===== config.mk =====
export PLATFORM = ihp-sg13g2
export DESIGN_NAME = pi_req_queue
export DESIGN_NICKNAME = d
export VERILOG_FILES = /design/src/rtl/pi_req_queue.sv
export SDC_FILE = /design/constraint.sdc
export NUM_CORES = 1
export LEC_CHECK = 0
export BUFFER_PORTS_ARGS = -buffer_cell sg13g2_buf_2
export CAP_MARGIN = 15
export CORE_UTILIZATION = 45
export DETAILED_ROUTE_END_ITERATION = 10
export GPL_TIMING_DRIVEN = 0
export SLEW_MARGIN = 20
export SYNTH_ARGS = -nofsm -noshare
export SYNTH_HDL_FRONTEND = slang
export SYNTH_SLANG_ARGS = --single-unit

===== constraint.sdc =====
create_clock -name sys_clk -period 2.8 [get_ports sys_clk]
set_input_delay 0 -clock sys_clk [delete_from_list [all_inputs] [get_ports sys_clk]]
set_output_delay 0 -clock sys_clk [all_outputs]
set_load 0.1 [all_outputs]

===== src/rtl/pi_req_queue.sv =====
`default_nettype none
// +--------------------------------------------------------------------------+
// | Module  : pi_req_queue                                                   |
// | Brief   : Pi register-write decoder feeding a bus-request FIFO with a    |
// |           registered head, in-flight tracking and busy indication.       |
// |           Define PI_REQ_QUEUE_OVF_EN to enable the sticky overflow flag. |
// | Revision: 1.0 - initial release                                          |
// +--------------------------------------------------------------------------+
module pi_req_queue #(
  parameter int DEPTH = 4
) (
  input  logic                   sys_clk,
  input  logic                   sys_rst,
  input  logic                   pi_wr_falling,
  input  logic [2:0]             pi_a,
  input  logic [15:0]            pi_data_in,
  output logic                   q_valid,
  input  logic                   q_ready,
  output logic [23:0]            q_addr,
  output logic [1:0]             q_size,
  output logic                   q_read,
  output logic [2:0]             q_fc,
  output logic [31:0]            q_data,
  input  logic                   q_done,
  output logic                   busy,
  output logic [$clog2(DEPTH):0] count,
  output logic                   full,
  output logic                   empty,
  output logic                   ovf
);

  localparam int c_aw = $clog2(DEPTH);
  localparam int c_cw = c_aw + 1;
  localparam int c_ew = 62;  // {fc, read, size, addr, data}
  localparam logic [c_aw-1:0] c_ptr_one = c_aw'(1);
  localparam logic [c_cw-1:0] c_cnt_one = c_cw'(1);
  localparam logic [c_cw-1:0] c_depth   = c_cw'(DEPTH);

  logic [c_ew-1:0] r_mem [DEPTH];
  logic [c_aw-1:0] r_rd_ptr;
  logic [c_aw-1:0] r_wr_ptr;
  logic [c_cw-1:0] r_count;
  logic            r_q_valid;
  logic [c_ew-1:0] r_head;
  logic            r_inflight;
  logic            r_busy;
  logic [15:0]     r_data_lo;
  logic [15:0]     r_data_hi;
  logic [15:0]     r_addr_lo;

  logic            w_commit;
  logic            w_full;
  logic            w_pop;
  logic            w_push;
  logic [c_cw-1:0] w_remain;
  logic [c_cw-1:0] w_count_nxt;
  logic [c_aw-1:0] w_rd_nxt;
  logic [c_ew-1:0] w_new_entry;
  logic [c_ew-1:0] w_head_nxt;
  logic            w_inflight_nxt;

  assign w_commit    = pi_wr_falling && (pi_a == 3'd3);
  assign w_full      = (r_count == c_depth);
  assign w_pop       = r_q_valid && q_ready;
  assign w_push      = w_commit && (!w_full || w_pop);
  assign w_remain    = w_pop ? (r_count - c_cnt_one) : r_count;
  assign w_count_nxt = w_push ? (w_remain + c_cnt_one) : w_remain;
  assign w_rd_nxt    = w_pop ? (r_rd_ptr + c_ptr_one) : r_rd_ptr;
  assign w_new_entry = {pi_data_in[13:11], pi_data_in[10], pi_data_in[9:8],
                        pi_data_in[7:0], r_addr_lo, r_data_hi, r_data_lo};

  // The head register reloads from the new commit when nothing older survives
  // this cycle, otherwise from the next stored entry after a pop.
  always_comb begin
    w_head_nxt = r_head;
    if (w_push && (w_remain == '0)) begin
      w_head_nxt = w_new_entry;
    end else if (w_pop && (w_remain != '0)) begin
      w_head_nxt = r_mem[w_rd_nxt];
    end
  end

  // A done in the pop cycle belongs to the previous entry, so pop wins.
  always_comb begin
    w_inflight_nxt = r_inflight;
    if (w_pop) begin
      w_inflight_nxt = 1'b1;
    end else if (q_done) begin
      w_inflight_nxt = 1'b0;
    end
  end

  always_ff @(posedge sys_clk) begin
    if (w_push) begin
      r_mem[r_wr_ptr] <= w_new_entry;
    end
  end

  always_ff @(posedge sys_clk or posedge sys_rst) begin
    if (sys_rst) begin
      r_rd_ptr   <= '0;
      r_wr_ptr   <= '0;
      r_count    <= '0;
      r_q_valid  <= 1'b0;
      r_head     <= '0;
      r_inflight <= 1'b0;
      r_busy     <= 1'b0;
      r_data_lo  <= '0;
      r_data_hi  <= '0;
      r_addr_lo  <= '0;
    end else begin
      r_rd_ptr   <= w_rd_nxt;
      if (w_push) begin
        r_wr_ptr <= r_wr_ptr + c_ptr_one;
      end
      r_count    <= w_count_nxt;
      r_q_valid  <= (w_count_nxt != '0);
      r_head     <= w_head_nxt;
      r_inflight <= w_inflight_nxt;
      r_busy     <= (w_count_nxt != '0) || w_inflight_nxt;
      if (pi_wr_falling) begin
        case (pi_a)
          3'd0:    r_data_lo <= pi_data_in;
          3'd1:    r_data_hi <= pi_data_in;
          3'd2:    r_addr_lo <= pi_data_in;
          default: ;
        endcase
      end
    end
  end

`ifdef PI_REQ_QUEUE_OVF_EN
  logic r_ovf;

  always_ff @(posedge sys_clk or posedge sys_rst) begin
    if (sys_rst) begin
      r_ovf <= 1'b0;
    end else if (w_commit && w_full && !w_pop) begin
      r_ovf <= 1'b1;
    end else if (pi_wr_falling && (pi_a == 3'd5)) begin
      r_ovf <= 1'b0;
    end
  end

  assign ovf = r_ovf;
`else
  assign ovf = 1'b0;
`endif

  assign q_valid = r_q_valid;
  assign {q_fc, q_read, q_size, q_addr, q_data} = r_head;
  assign busy    = r_busy;
  assign count   = r_count;
  assign full    = w_full;
  assign empty   = (r_count == '0);

endmodule
`default_nettype wire


# == After elaboration in Yosys (flattened, before gate mapping) ==
# Memories as Yosys holds them, arrays and structs flattened.
# Cells that the tools add are included.
# totals
regBits,120
ram_bits,248
input_bits,24
elab_cells,45
memories,1
# op_classes
n_addsub,4
eq_ne,4
mux,9
reduce_logical,17
# memory_table
memory,words,width,read_ports,rd_ports_with_merged_regs,write_ports,line,source
r_mem,4,62,1,0,1,39,logic [c_ew-1:0] r_mem [DEPTH];
# op_table
op,n
2-to-1 mux 62 bit,2
logical NOT 3 bit,3
== test 3 x 2 -> 1 bit (second input constant),2
2-to-1 mux 3 bit,2
AND reduction 2 bit,3
nonzero test 3 bit,2
logical AND 1 bit,5
adder 2 x 1 -> 2 bit (second input constant),2
2-to-1 mux 1 bit,4
adder 3 x 1 -> 3 bit (second input constant),1
== test 3 x 1 -> 1 bit (second input constant),1
== test 3 bit (second input constant),1
subtractor 3 x 1 -> 3 bit (second input constant),1
logical OR 1 bit,2
2-to-1 mux 2 bit,1
nonzero test 2 bit,1
logical NOT 1 bit,1

# == Logic depth before layout (Yosys ltp) ==
# Gate-level depths: netlist of run 1.
# logic_depth
ltp_word,7
depth_mapped,9

# == Worst setup path after synthesis of run 1 ==
# No wires, ideal clock.
# synth_path
kind,register to register
from,"register r_count[1], in the netlist count[1]"
to,register r_head[12]
setup_ns,0.124
arrival_time_ns,1.976
setup_slack_ns,0.700
stages_incl_launch_ff,7
path_buffers,1
path_cell_list,dfrbpq_1 -> or2_1 -> buf_2 -> nor2_1 -> a21oi_1 -> and2_1 -> or4_1
# synth_between
elab_chain_len,6
elab_cells_between_ends,12
# synth_rtl
element,line,source
"start, declared",42,logic [c_cw-1:0] r_count;
"start signal, assigned",116,r_count <= w_count_nxt;
branches (longest 6 deep; another with subtractor 3 x 1 -> 3 bit),n/a,
"end signal, assigned",118,r_head <= w_head_nxt;
"end, declared",44,logic [c_ew-1:0] r_head;
# Parallel ways; which one is timed is not known.
# A chain may end at the register's enable or synchronous reset.

# == Worst setup path after layout of run 1 ==
# layout_path
from,"register r_q_valid, in the netlist q_valid"
to,register r_head[10]
# layout_between
elab_chain_len,5
elab_cells_between_ends,13
# layout_rtl
element,line,source
"start, declared",43,logic r_q_valid;
"start signal, assigned",117,r_q_valid <= (w_count_nxt != '0);
logical AND 1 bit (*),64,assign w_pop = r_q_valid && q_ready;
2-to-1 mux 2 bit (tied with other cells),68,assign w_rd_nxt = w_pop ? (r_rd_ptr + c_ptr_one) : r_rd_ptr;
memory (4 x 62 bit) (tied with other cells),n/a,
2-to-1 mux 62 bit (tied with other cells),78,end else if (w_pop && (w_remain != '0)) begin
2-to-1 mux 62 bit / nonzero test 2 bit (equally long branches),n/a,
# Mark *: on every way between the ends. The rest lies on a longest branch, timed or not. The select of a mux whose other input is x is not followed.

==> run_results.csv, run 1 <==
group,metric,value,unit
sta,worstMarginPinSlew,404.3,ps
grt,grt_max_degree,9,
cts,cts_tree,"done",
synthesis,yosysUniqueCellTypes,37,
cells_and_area,areaGrowthSynthToFinish,18.31,%
place,dpl.hpwl,46980,um
detailed_routing,wl_metal2,34100,um
floorplanning,start_util,45.47,%
worst_setup_path,critPathLaunch,"q_valid",
synthesis,yosysSeqAreaShare,57.90,%
worst_hold_path,hp-class,"input pin to flip-flop",
floorplanning,die_h,298.0,um
worst_setup_path,r2r-start,"q_valid",
sta,hold_viol_final,0,
cells_and_area,final_nets,1878,
floorplanning,pin_count,94,
detailed_routing,routed_via_density,6.010,
synthesis,yosys-top-cells-area,"dfrbpq_1 58%, mux2_1 21%, nand3_1 3.5%",
power,p_per_area,575.3,mW/mm2
cells_and_area,multi_input_area,0.01119,mm2
floorplanning,die_w,298.0,um
sta,min_period,2125,ps
detailed_routing,wl_metal4,871,um
detailed_routing,wl,64230,um
detailed_routing,antenna_left,0,
synthesis,yosys.area.top_type,"dfrbpq_1",
cts,cts_max_path_buffers,3,
floorplanning,rows,69,
worst_setup_path,cp_data_required_time,2990,ps
synthesis,netlist_instances,1364,
floorplanning,coreArea,0.06848,mm2
grt,grt_pass1_vias,12070,
sta,fin_crit_sh,75.89,%
synthesis,synth.cell_area,0.03114,mm2
cts,htreeDepth,3,
grt,gr-usage-all-layers,9.393,%
worst_setup_path,end_kind,"flip-flop",
sta,finalSetupViolCount,0,
cells_and_area,drive_gt1_share,11.60,%
cts,cts.sinks,368,
grt,grt_pass1_wl,95190,um
detailed_routing,dr.pass1.iters,5,
cells_and_area,seqCellArea,0.01803,mm2
place,gp_congestion,0.4585,
cts,cts-root-buf,"buf_8",
sta,fanout_violations,0,
floorplanning,taps,0,
detailed_routing,route.detailed.drc,0,
cts,clkTransAtPathRegs,30,ps
power,power,21.19,mW
cells_and_area,fill_cells,3584,
worst_hold_path,min_from,"pi_data_in[13]",
cts,hold_buffers,3,
sta,relSlewSlack,83.88,%
grt,grt_antenna_before_repair,0,
power,peakVddDrop,6696,uV
cts,cts_resized,0,
sta,setup-tns-final,0,ps
floorplanning,die_area,0.08883,mm2
cells_and_area,diodes,0,
detailed_routing,dr_total_vias,11140,
outcome,status,"completed",
detailed_routing,wl_per_cell,34.65,um
cts,cts_made_buffers,55,
detailed_routing,wl_metal3,29260,um
detailed_routing,drt_iter0_markers,366,
synthesis,synth_top_area_share,57.90,%
worst_setup_path,rrSetupSlack,680,ps
cts,clk_latency,320,ps
worst_setup_path,crit_fanout,8,
worst_setup_path,start_kind,"flip-flop",
cts,cts_setup_buffers,0,
synthesis,ys_ff_latch,368,
synthesis,yosysWarningCount,1,
synthesis,avgSynthCellArea,22.83,um2
synthesis,synth-main-ff-cell,"dfrbpq_1",
worst_setup_path,cp.arrival,2320,ps
place,place_inst,1794,
cells_and_area,final_cells,1854,
grt,grt-ovfl-total,0,
place,port_buffers,78,
power,p_leak,2242,nW
sta,rsz0062_at_grt,"no",
sta,slew_viol_final,0,
sta,timing.fmax,0.4706,GHz
flow_run,maxCapViolCount,0,
worst_setup_path,crit_type,"flip-flop to flip-flop",
sta,clock_skew,11.38,ps
[cells by family after synthesis]
family                 share of synthesized area [%]
AND/OR/NAND/NOR                                11.96
flip-flops                                     57.90
multiplexers                                   21.16
buffers and inverters                          6.125
AO/OA/AOI/OAI                                  2.435
XOR/XNOR                                      0.3730
other                                        0.04662
[worst max-delay path: stages, from the launching register on]
cell,delay (ps)
dfrbpq_1,190
nand2_1,40
buf_4,80
buf_1,210
xnor2_1,170
nand3b_1,110
buf_1,100
buf_4,100
buf_1,320
buf_4,210
buf_1,230
nand3_1,160
nand3_1,70
[synth_stat cells, drive strengths merged (5+ instances only)]
cell / instances
a21oi: 9
or3: 56
inv: 5
nor3: 9
and2: 7
nand4: 8
nand3: 120
dfrbpq: 368
buf: 123
o21ai: 62
nand2: 64
nor2: 130
xnor2: 6
mux2: 361
[layout make-up]
cell class | instances | share of cell area [%]
Buffer | 123 | 5.103
Clock buffer | 57 | 6.487
Inverter | 5 | 0.07388
Multi-Input combinational cell | 866 | 30.37
Sequential cell | 368 | 48.94
Tie cell | 249 | 4.906
Timing Repair Buffer | 186 | 4.123
[layer usage]
metal,global-route usage (%),vias to the layer above,part of all wire [%]
Metal1,-,5799,-
Metal2,22.72,5240,53
Metal3,15.49,103,46
Metal4,0.04324,0,1.4
Metal5,0,-,0
[state kept, by name (all words and copies together) (netlist names)]
name        flops
r_head         62
r_inflight      1
r_rd_ptr        2
r_addr_lo      16
r_mem         248
r_data_hi      16
r_data_lo      16
count           3
busy            1
q_valid         1
r_wr_ptr        2
[final timing paths]
check / end / depth (start not counted)
min reg2reg: r_head[41] / 2
min in group asynchronous: r_head[39] / 3
max in group asynchronous: r_data_lo[5] / 6
max: r_head[10] / 12
min: r_addr_lo[13] / 2
max reg2reg: r_head[10] / 12
[where the power goes]
| part | switching [mW] | internal, mW |
|---|---|---|
| Combinational | 3.54 | 2.41 |
| Sequential | 0.835 | 10.2 |
| Clock | 1.50 | 2.71 |
| Total | 5.87 | 15.3 |
[placed cells by master, fill, tap and decap left out, drive strengths merged]
cell type,count
a21o,4
a21oi,9
a221oi,1
a22oi,4
and2,7
and3,4
and4,1
buf,363
dfrbpq,368
dlygate4sd3,3
inv,5
mux2,361
mux4,1
nand2,64
nand2b,3
nand3,120
nand3b,4
nand4,8
nor2,130
nor2b,3
nor3,9
nor4,1
o21ai,62
or2,2
or3,56
or4,4
tiehi,248
tielo,1
xnor2,6
xor2,2
[per-stage QoR]
stage                     utilization (%)  hold slack, ps  setup WS (ps)  cell area (um2)
final                               53.79           48.82          675.1            36840
after floorplan                         -           129.2          536.7            32930
after global placement              49.12           230.1         -853.2            33640
after global routing                53.79           46.18          495.3            36840
after detailed placement            50.23           225.3          697.8            34400
after CTS                           53.79           32.68          691.1            36840
No activity file was read; power rests on OpenSTA's default activity.
==> run 2: changes to the inputs <==
--- a/config.mk
+++ b/config.mk
@@ -5,6 +5,7 @@
 export SDC_FILE = /design/constraint.sdc
 export NUM_CORES = 1
 export LEC_CHECK = 0
+export ABC_AREA = 1
 export BUFFER_PORTS_ARGS = -buffer_cell sg13g2_buf_2
 export CAP_MARGIN = 15
 export CORE_UTILIZATION = 45
==> constraint.sdc (replaced) <==
create_clock -name sys_clk -period 2.2 [get_ports sys_clk]
set_input_delay 0 -clock sys_clk [delete_from_list [all_inputs] [get_ports sys_clk]]
set_output_delay 0 -clock sys_clk [all_outputs]
set_load 0.1 [all_outputs]
==> run 2 against run 1 <==
Compared with the run above:
- global-route usage is 1.5 points higher
- combinational power is 22% higher
- final area is 0.54% higher
- hold slack better by 4.5 ps
- utilization is 1.5 points higher
- sequential power is 19% higher
- critical path depth is 1 lower
- clock power is 28% higher
- largest cell class unchanged
- largest power group unchanged
==> run_results.csv, run 2 <==
group,metric,value,unit
cts,cts_max_path_buffers,3,
detailed_routing,dr.pass1.iters,4,
worst_setup_path,cp.arrival,2220,ps
cells_and_area,regMostFlops,"r_mem",
worst_setup_path,max_stage_delay,310,ps
detailed_routing,wl_metal2,36590,um
synthesis,synth.cell_area,0.03069,mm2
grt,grt_pass1_vias,14790,
worst_setup_path,crit_fanout,8,
outcome,status,"completed",
synthesis,yosys.area.top_type,"dfrbpq_1",
grt,gr-usage-all-layers,10.93,%
power,p_clk_share,20.9,%
cts,cts.sinks,368,
sta,setup-tns-final,0,ps
power,p_per_area,695.2,mW/mm2
cts,clkTransAtPathRegs,30,ps
synthesis,yosysUniqueCellTypes,23,
cells_and_area,areaGrowthSynthToFinish,20.69,%
synthesis,yosysSeqAreaShare,58.75,%
flow_run,maxCapViolCount,0,
worst_setup_path,worst_r2r_endpoint,"r_head[61]",
sta,rsz0062_at_grt,"no",
cells_and_area,diodes,0,
grt,grt_max_degree,11,
power,p_sw,7.903,mW
floorplanning,die_area,0.08770,mm2
power,p_leak,2080,nW
grt,grt_pass1_wl,111100,um
cts,cts_made_buffers,55,
synthesis,ys_top_cells_by_count,"625 x nand2_1, 368 x dfrbpq_1, 320 x nand3_1",
worst_setup_path,r2r-start,"q_valid",
cts,clk_latency,320,ps
grt,grt-ovfl-total,0,
sta,timing.fmax,0.4935,GHz
synthesis,yosys-top-cells-area,"dfrbpq_1 59%, nand2_1 15%, nand3_1 9.5%",
worst_setup_path,crit_path_frequent_cell,"nand3_1",
worst_hold_path,min_from,"q_ready",
sta,worstMarginPinSlew,536.9,ps
synthesis,yosysWarningCount,1,
cells_and_area,drive_gt1_share,11.01,%
place,gp_congestion,0.5015,
sta,clock_skew,8.886,ps
worst_setup_path,crit_slowest_cell,"buf_1",
worst_hold_path,min_path_cells,5,
cells_and_area,final_cell_mix,"625 x nand2_1, 368 x dfrbpq_1, 320 x nand3_1, 297 x o21ai_1, 248 x tiehi",
cts,cts-root-buf,"buf_8",
cells_and_area,final_common_cell,"nand2_1",
floorplanning,rows,68,
cells_and_area,final_nets,2441,
worst_hold_path,hp-class,"input pin to flip-flop",
worst_hold_path,min_to,"r_inflight",
floorplanning,coreArea,0.06699,mm2
cts,htreeDepth,3,
detailed_routing,antenna_left,0,
place,dpl.hpwl,56170,um
worst_setup_path,cp_data_required_time,2390,ps
grt,grt_antenna_before_repair,0,
sta,finalSetupViolCount,0,
detailed_routing,drt_iter0_markers,799,
sta,min_period,2026,ps
cells_and_area,fill_cells,3688,
cells_and_area,final_util,55.28,%
floorplanning,die_h,296.1,um
floorplanning,die_w,296.1,um
detailed_routing,routed_via_density,5.994,
detailed_routing,wl_per_cell,30.91,um
detailed_routing,wl_metal3,34870,um
worst_setup_path,crit_chain,"nand2_2 > xnor2_1 > buf_2 > buf_4 > buf_1 > buf_2 > buf_1 > nand2_1 > nand3_1 > nand3_1 > nand3_1",
floorplanning,pin_count,94,
detailed_routing,dr_total_vias,14490,
cts,cts_tree,"done",
power,seqPwrFrac,50.9,%
worst_setup_path,crit_buf_inv,5,
cells_and_area,reg.largest.list,"r_mem: 248 flops, r_head: 62 flops",
worst_setup_path,crit_type,"flip-flop to flip-flop",
synthesis,avgSynthCellArea,16.51,um2
worst_setup_path,rrSetupSlack,170,ps
cells_and_area,final_cells,2417,
worst_setup_path,reg2reg_depth,11,
sta,fin_crit_sh,92.10,%
cts,cts_setup_buffers,0,
detailed_routing,top_layer_used,"Metal5",
sta,hold_viol_final,0,
cells_and_area,largest_register_ffs,248,
synthesis,synth-main-ff-cell,"dfrbpq_1",
synthesis,ys_ff_latch,368,
detailed_routing,wl,74710,um
place,place_inst,2341,
synthesis,synth_most_common_cell,"nand2_1",
sta,relSlewSlack,78.59,%
floorplanning,start_util,45.80,%
power,swShare,30.69,%
power,power_frac_comb,28.1,%
power,p_int,17.84,mW
sta,slew_viol_final,0,
floorplanning,taps,0,
sta,fanout_violations,0,
detailed_routing,route.detailed.drc,0,
detailed_routing,wl_metal4,3194,um
place,preCtsSetupSlack,179.6,ps
worst_setup_path,end_kind,"flip-flop",
synthesis,netlist_instances,1859,
synthesis,synth_top_area_share,58.75,%
worst_setup_path,start_kind,"flip-flop",
sta,finalWorstSetupSlack,173.9,ps
place,port_buffers,92,
power,peakVddDrop,9500,uV
worst_setup_path,crit_family,"buffers and inverters",
==> run 2: kinds of logic (layout without fill, tap and decap cells) <==
family	count (synthesis)	after routing	share of synthesized area, %
other	2	249	0.04730
buffers and inverters	219	530	7.219
AOI/OAI and AO/OA	298	298	8.810
DFF	368	368	58.75
and+or+nand+nor	965	965	24.84
xor gates and xnor gates	7	7	0.3311
==> run 2: layout make-up <==
type	instances	area, um2	area share, %
tie cells	249	1807	4.879
repair buffers	254	2165	5.845
clock buffers	57	2390	6.452
plain buffers	139	1762	4.757
flip-flops and latches	368	18030	48.68
multi-input cells	1270	10430	28.16
inverters	80	455.4	1.230
==> run 2: per-stage QoR <==
step                      cell area (um2)  total power [mW]  hold WS (ps)
after floorplan                     32480             17.88         130.9
after global placement              33320             19.81         208.8
after detailed placement            34350             20.34         208.1
after CTS                           37020             25.73         22.79
after global routing                37040             26.80         53.51
final                               37040             25.75         53.29
==> run 2: timing repair <==
item | in CTS | in global routing
hold endpoints to repair | 19 | 0
gates resized for setup | 0 | 0
hold buffers | 17 | 0
==> run 2: power by group through the flow <==
stage / clock network, mW / registers [mW] / logic [mW]
after global placement: 0 / 13.1 / 6.69
after floorplan: 0 / 14.4 / 3.45
after CTS: 5.39 / 13.1 / 7.23
final: 5.39 / 13.1 / 7.25
after detailed placement: 0 / 13.2 / 7.17
after global routing: 5.63 / 13.3 / 7.90
==> run 2: per-layer routing <==
metal   global-route usage, %  up-vias
Metal3                  18.49      354
Metal4                 0.3929        6
Metal5                      0        -
Metal1                      -     7294
Metal2                  25.53     6834
==> run 2: tightest hold or removal path, cell delays in order <==
cell and delay [ps]:
buf_2 70, nand2_2 80, inv_1 80, a21oi_1 70
inv_1 40
==> run 2: worst max-delay path by stage <==
stage	start	end	slack (ps)	cells after the start
after detailed placement	q_valid	r_head[51]	180	12
after CTS	q_valid	r_head[41]	170	12
final	q_valid	r_head[61]	170	11
after global placement	sys_rst	r_head[44]	310	2
after floorplan	count[2]	full	650	2
after global routing	q_valid	r_head[41]	10	12
==> run 3: changes to the inputs <==
--- a/config.mk
+++ b/config.mk
@@ -11,6 +11,7 @@
 export CORE_UTILIZATION = 45
 export DETAILED_ROUTE_END_ITERATION = 10
 export GPL_TIMING_DRIVEN = 0
+export HOLD_SLACK_MARGIN = 0.06
 export SLEW_MARGIN = 20
 export SYNTH_ARGS = -nofsm -noshare
 export SYNTH_HDL_FRONTEND = slang
==> run 3 against run 2 <==
Compared with the run above:
- first-iteration DRC count rose by 0.75%
- die area unchanged
- final area increased by 0.18%
- final cell count rose by 0.17%
- utilization is 0.097 points higher
- wire length rose by 0.21%
- critical path depth did not move
- count of clock-buffer cells in the layout unchanged
- clock power barely moved
- hold slack improved by 33 ps
- setup slack lost 5.7 ps
- flip-flop and latch count is the same
- largest power group unchanged
- highest routed layer unchanged
==> run_results.csv, run 3 (synthesized netlist as in run 2, its figures left out) <==
group,metric,value,unit
power,peakVddDrop,9485,uV
place,port_buffers,92,
grt,gr-usage-all-layers,10.94,%
cts,htreeDepth,3,
grt,grt_pass1_vias,14800,
place,preCtsSetupSlack,179.6,ps
cells_and_area,reg.largest.list,"r_mem: 248 flops, r_head: 62 flops",
floorplanning,taps,0,
power,p_per_area,694.2,mW/mm2
cells_and_area,seqCellArea,0.01803,mm2
sta,finalSetupViolCount,0,
detailed_routing,antenna_left,0,
detailed_routing,dr_total_vias,14460,
place,dpl.hpwl,56170,um
place,placed_area,0.03435,mm2
detailed_routing,routed_via_density,5.973,
cells_and_area,regMostFlops,"r_mem",
worst_setup_path,critPathLaunch,"q_valid",
worst_setup_path,crit_type,"flip-flop to flip-flop",
worst_setup_path,worst_r2r_endpoint,"r_head[61]",
detailed_routing,dr.pass1.iters,5,
worst_setup_path,r2r-start,"q_valid",
worst_setup_path,crit_slowest_cell,"buf_1",
cells_and_area,areaGrowthSynthToFinish,20.90,%
outcome,status,"completed",
cells_and_area,final_area,0.03710,mm2
sta,fin_crit_sh,92.36,%
cells_and_area,multi_input_area,0.01043,mm2
floorplanning,die_h,296.1,um
worst_setup_path,crit_path_frequent_cell,"nand3_1",
cts,cts_max_path_buffers,3,
detailed_routing,wl_per_cell,30.92,um
floorplanning,die_w,296.1,um
cells_and_area,final_cell_mix,"625 x nand2_1, 368 x dfrbpq_1, 320 x nand3_1, 297 x o21ai_1, 248 x tiehi",
cts,cts.sinks,368,
sta,worstMarginPinSlew,527.4,ps
cells_and_area,largest_register_ffs,248,
worst_hold_path,hp-class,"input pin to flip-flop",
cts,cts_resized,0,
cts,cts_made_buffers,55,
worst_setup_path,crit_chain,"nand2_2 > xnor2_1 > buf_2 > buf_4 > buf_1 > buf_2 > buf_1 > nand2_1 > nand3_1 > nand3_1 > nand3_1",
detailed_routing,wl_metal2,36840,um
worst_setup_path,crit_path_end,"r_head[61]",
floorplanning,rows,68,
sta,min_period,2032,ps
cells_and_area,drive_gt1_share,10.99,%
cells_and_area,final_common_cell,"nand2_1",
worst_setup_path,path_depth,11,
power,p_leak,2077,nW
sta,finalWorstSetupSlack,168.1,ps
worst_setup_path,start_kind,"flip-flop",
worst_setup_path,crit_fanout,8,
sta,timing.fmax,0.4922,GHz
place,gp_congestion,0.5015,
sta,setup-tns-final,0,ps
detailed_routing,route.detailed.drc,0,
cts,cts-root-buf,"buf_8",
sta,fanout_violations,0,
grt,grt_max_degree,11,
floorplanning,start_util,45.80,%
sta,rsz0062_at_grt,"no",
worst_setup_path,cp.arrival,2220,ps
detailed_routing,wl,74870,um
grt,grt_pass1_wl,111200,um
cells_and_area,fill_cells,3682,
detailed_routing,wl_metal3,35100,um
cts,cts_tree,"done",
cells_and_area,final_nets,2445,
cells_and_area,diodes,0,
detailed_routing,drt_iter0_markers,805,
sta,relSlewSlack,78.97,%
worst_setup_path,crit_buf_inv,5,
worst_setup_path,reg2reg_depth,11,
sta,clock_skew,12.02,ps
floorplanning,coreArea,0.06699,mm2
detailed_routing,wl_metal4,2850,um
grt,grt-ovfl-total,0,
worst_setup_path,crit_family,"buffers and inverters",
sta,slew_viol_final,0,
floorplanning,die_area,0.08770,mm2
flow_run,maxCapViolCount,0,
cts,clkTransAtPathRegs,30,ps
sta,hold_viol_final,0,
cts,clk_latency,320,ps
worst_setup_path,cp_data_required_time,2390,ps
worst_setup_path,max_stage_delay,320,ps
floorplanning,pin_count,94,
grt,grt_antenna_before_repair,0,
place,place_inst,2341,
worst_setup_path,rrSetupSlack,170,ps
worst_setup_path,end_kind,"flip-flop",
cells_and_area,final_cells,2421,
==> run 3: changes by cell type in the layout (fill, tap and decap cells not counted) <==
cell           change
dlygate4sd3_1      +4
==> run 3: stage by stage <==
stage	hold slack [ps]	total power, mW	util, %
4_1_cts	61.13	25.73	55.36
6_report	86.65	25.75	55.38
5_1_grt	94.45	26.81	55.38
2_1_floorplan	130.9	17.88	-
3_3_place_gp	208.8	19.81	49.73
3_5_place_dp	208.1	20.34	51.28
==> run 3: area by class of cell <==
cell class	instances	share of cell area [%]
Sequential cell	368	48.59
Multi-Input combinational cell	1270	28.11
Tie cell	249	4.871
Buffer	139	4.749
Inverter	80	1.228
Clock buffer	57	6.441
Timing Repair Buffer	258	6.010
==> run 3: how the worst min path moves through the flow <==
stage | startpoint | end | slack [ps] | depth (start not counted)
2_1_floorplan | pi_data_in[0] | r_head[48] | 130 | 2
3_3_place_gp | pi_data_in[9] | r_head[57] | 210 | 3
3_5_place_dp | pi_data_in[8] | r_head[56] | 210 | 3
4_1_cts | q_ready | count[1] | 60 | 7
5_1_grt | pi_a[2] | r_wr_ptr[0] | 90 | 5
6_report | pi_a[2] | r_wr_ptr[0] | 90 | 5
==> run 3: routing by layer <==
layer	up-vias	global-route usage [%]	share of wire (%)
Metal1	7306	-	-
Metal4	6	0.3929	3.8
Metal3	327	18.51	47
Metal5	-	0	0.095
Metal2	6821	25.55	49
==> run 3: what timing repair did <==
item                      4_1_cts  5_1_grt
hold buffers                   21        0
setup buffers                   0        0
hold endpoints to repair       43        0
==> run 3: worst min-delay path, cell delays in order <==
cell and delay, ps:
buf_2 60, nand2b_1 70, nor2_1 40, nand2_2 100, xnor2_1 80
==> run 3: power breakdown <==
group          total, mW  internal (mW)  switching [mW]
combinational       7.25           2.13            5.12
clock               5.39           3.45            1.93
sequential          13.1           12.3           0.850
total               25.8           17.8            7.90
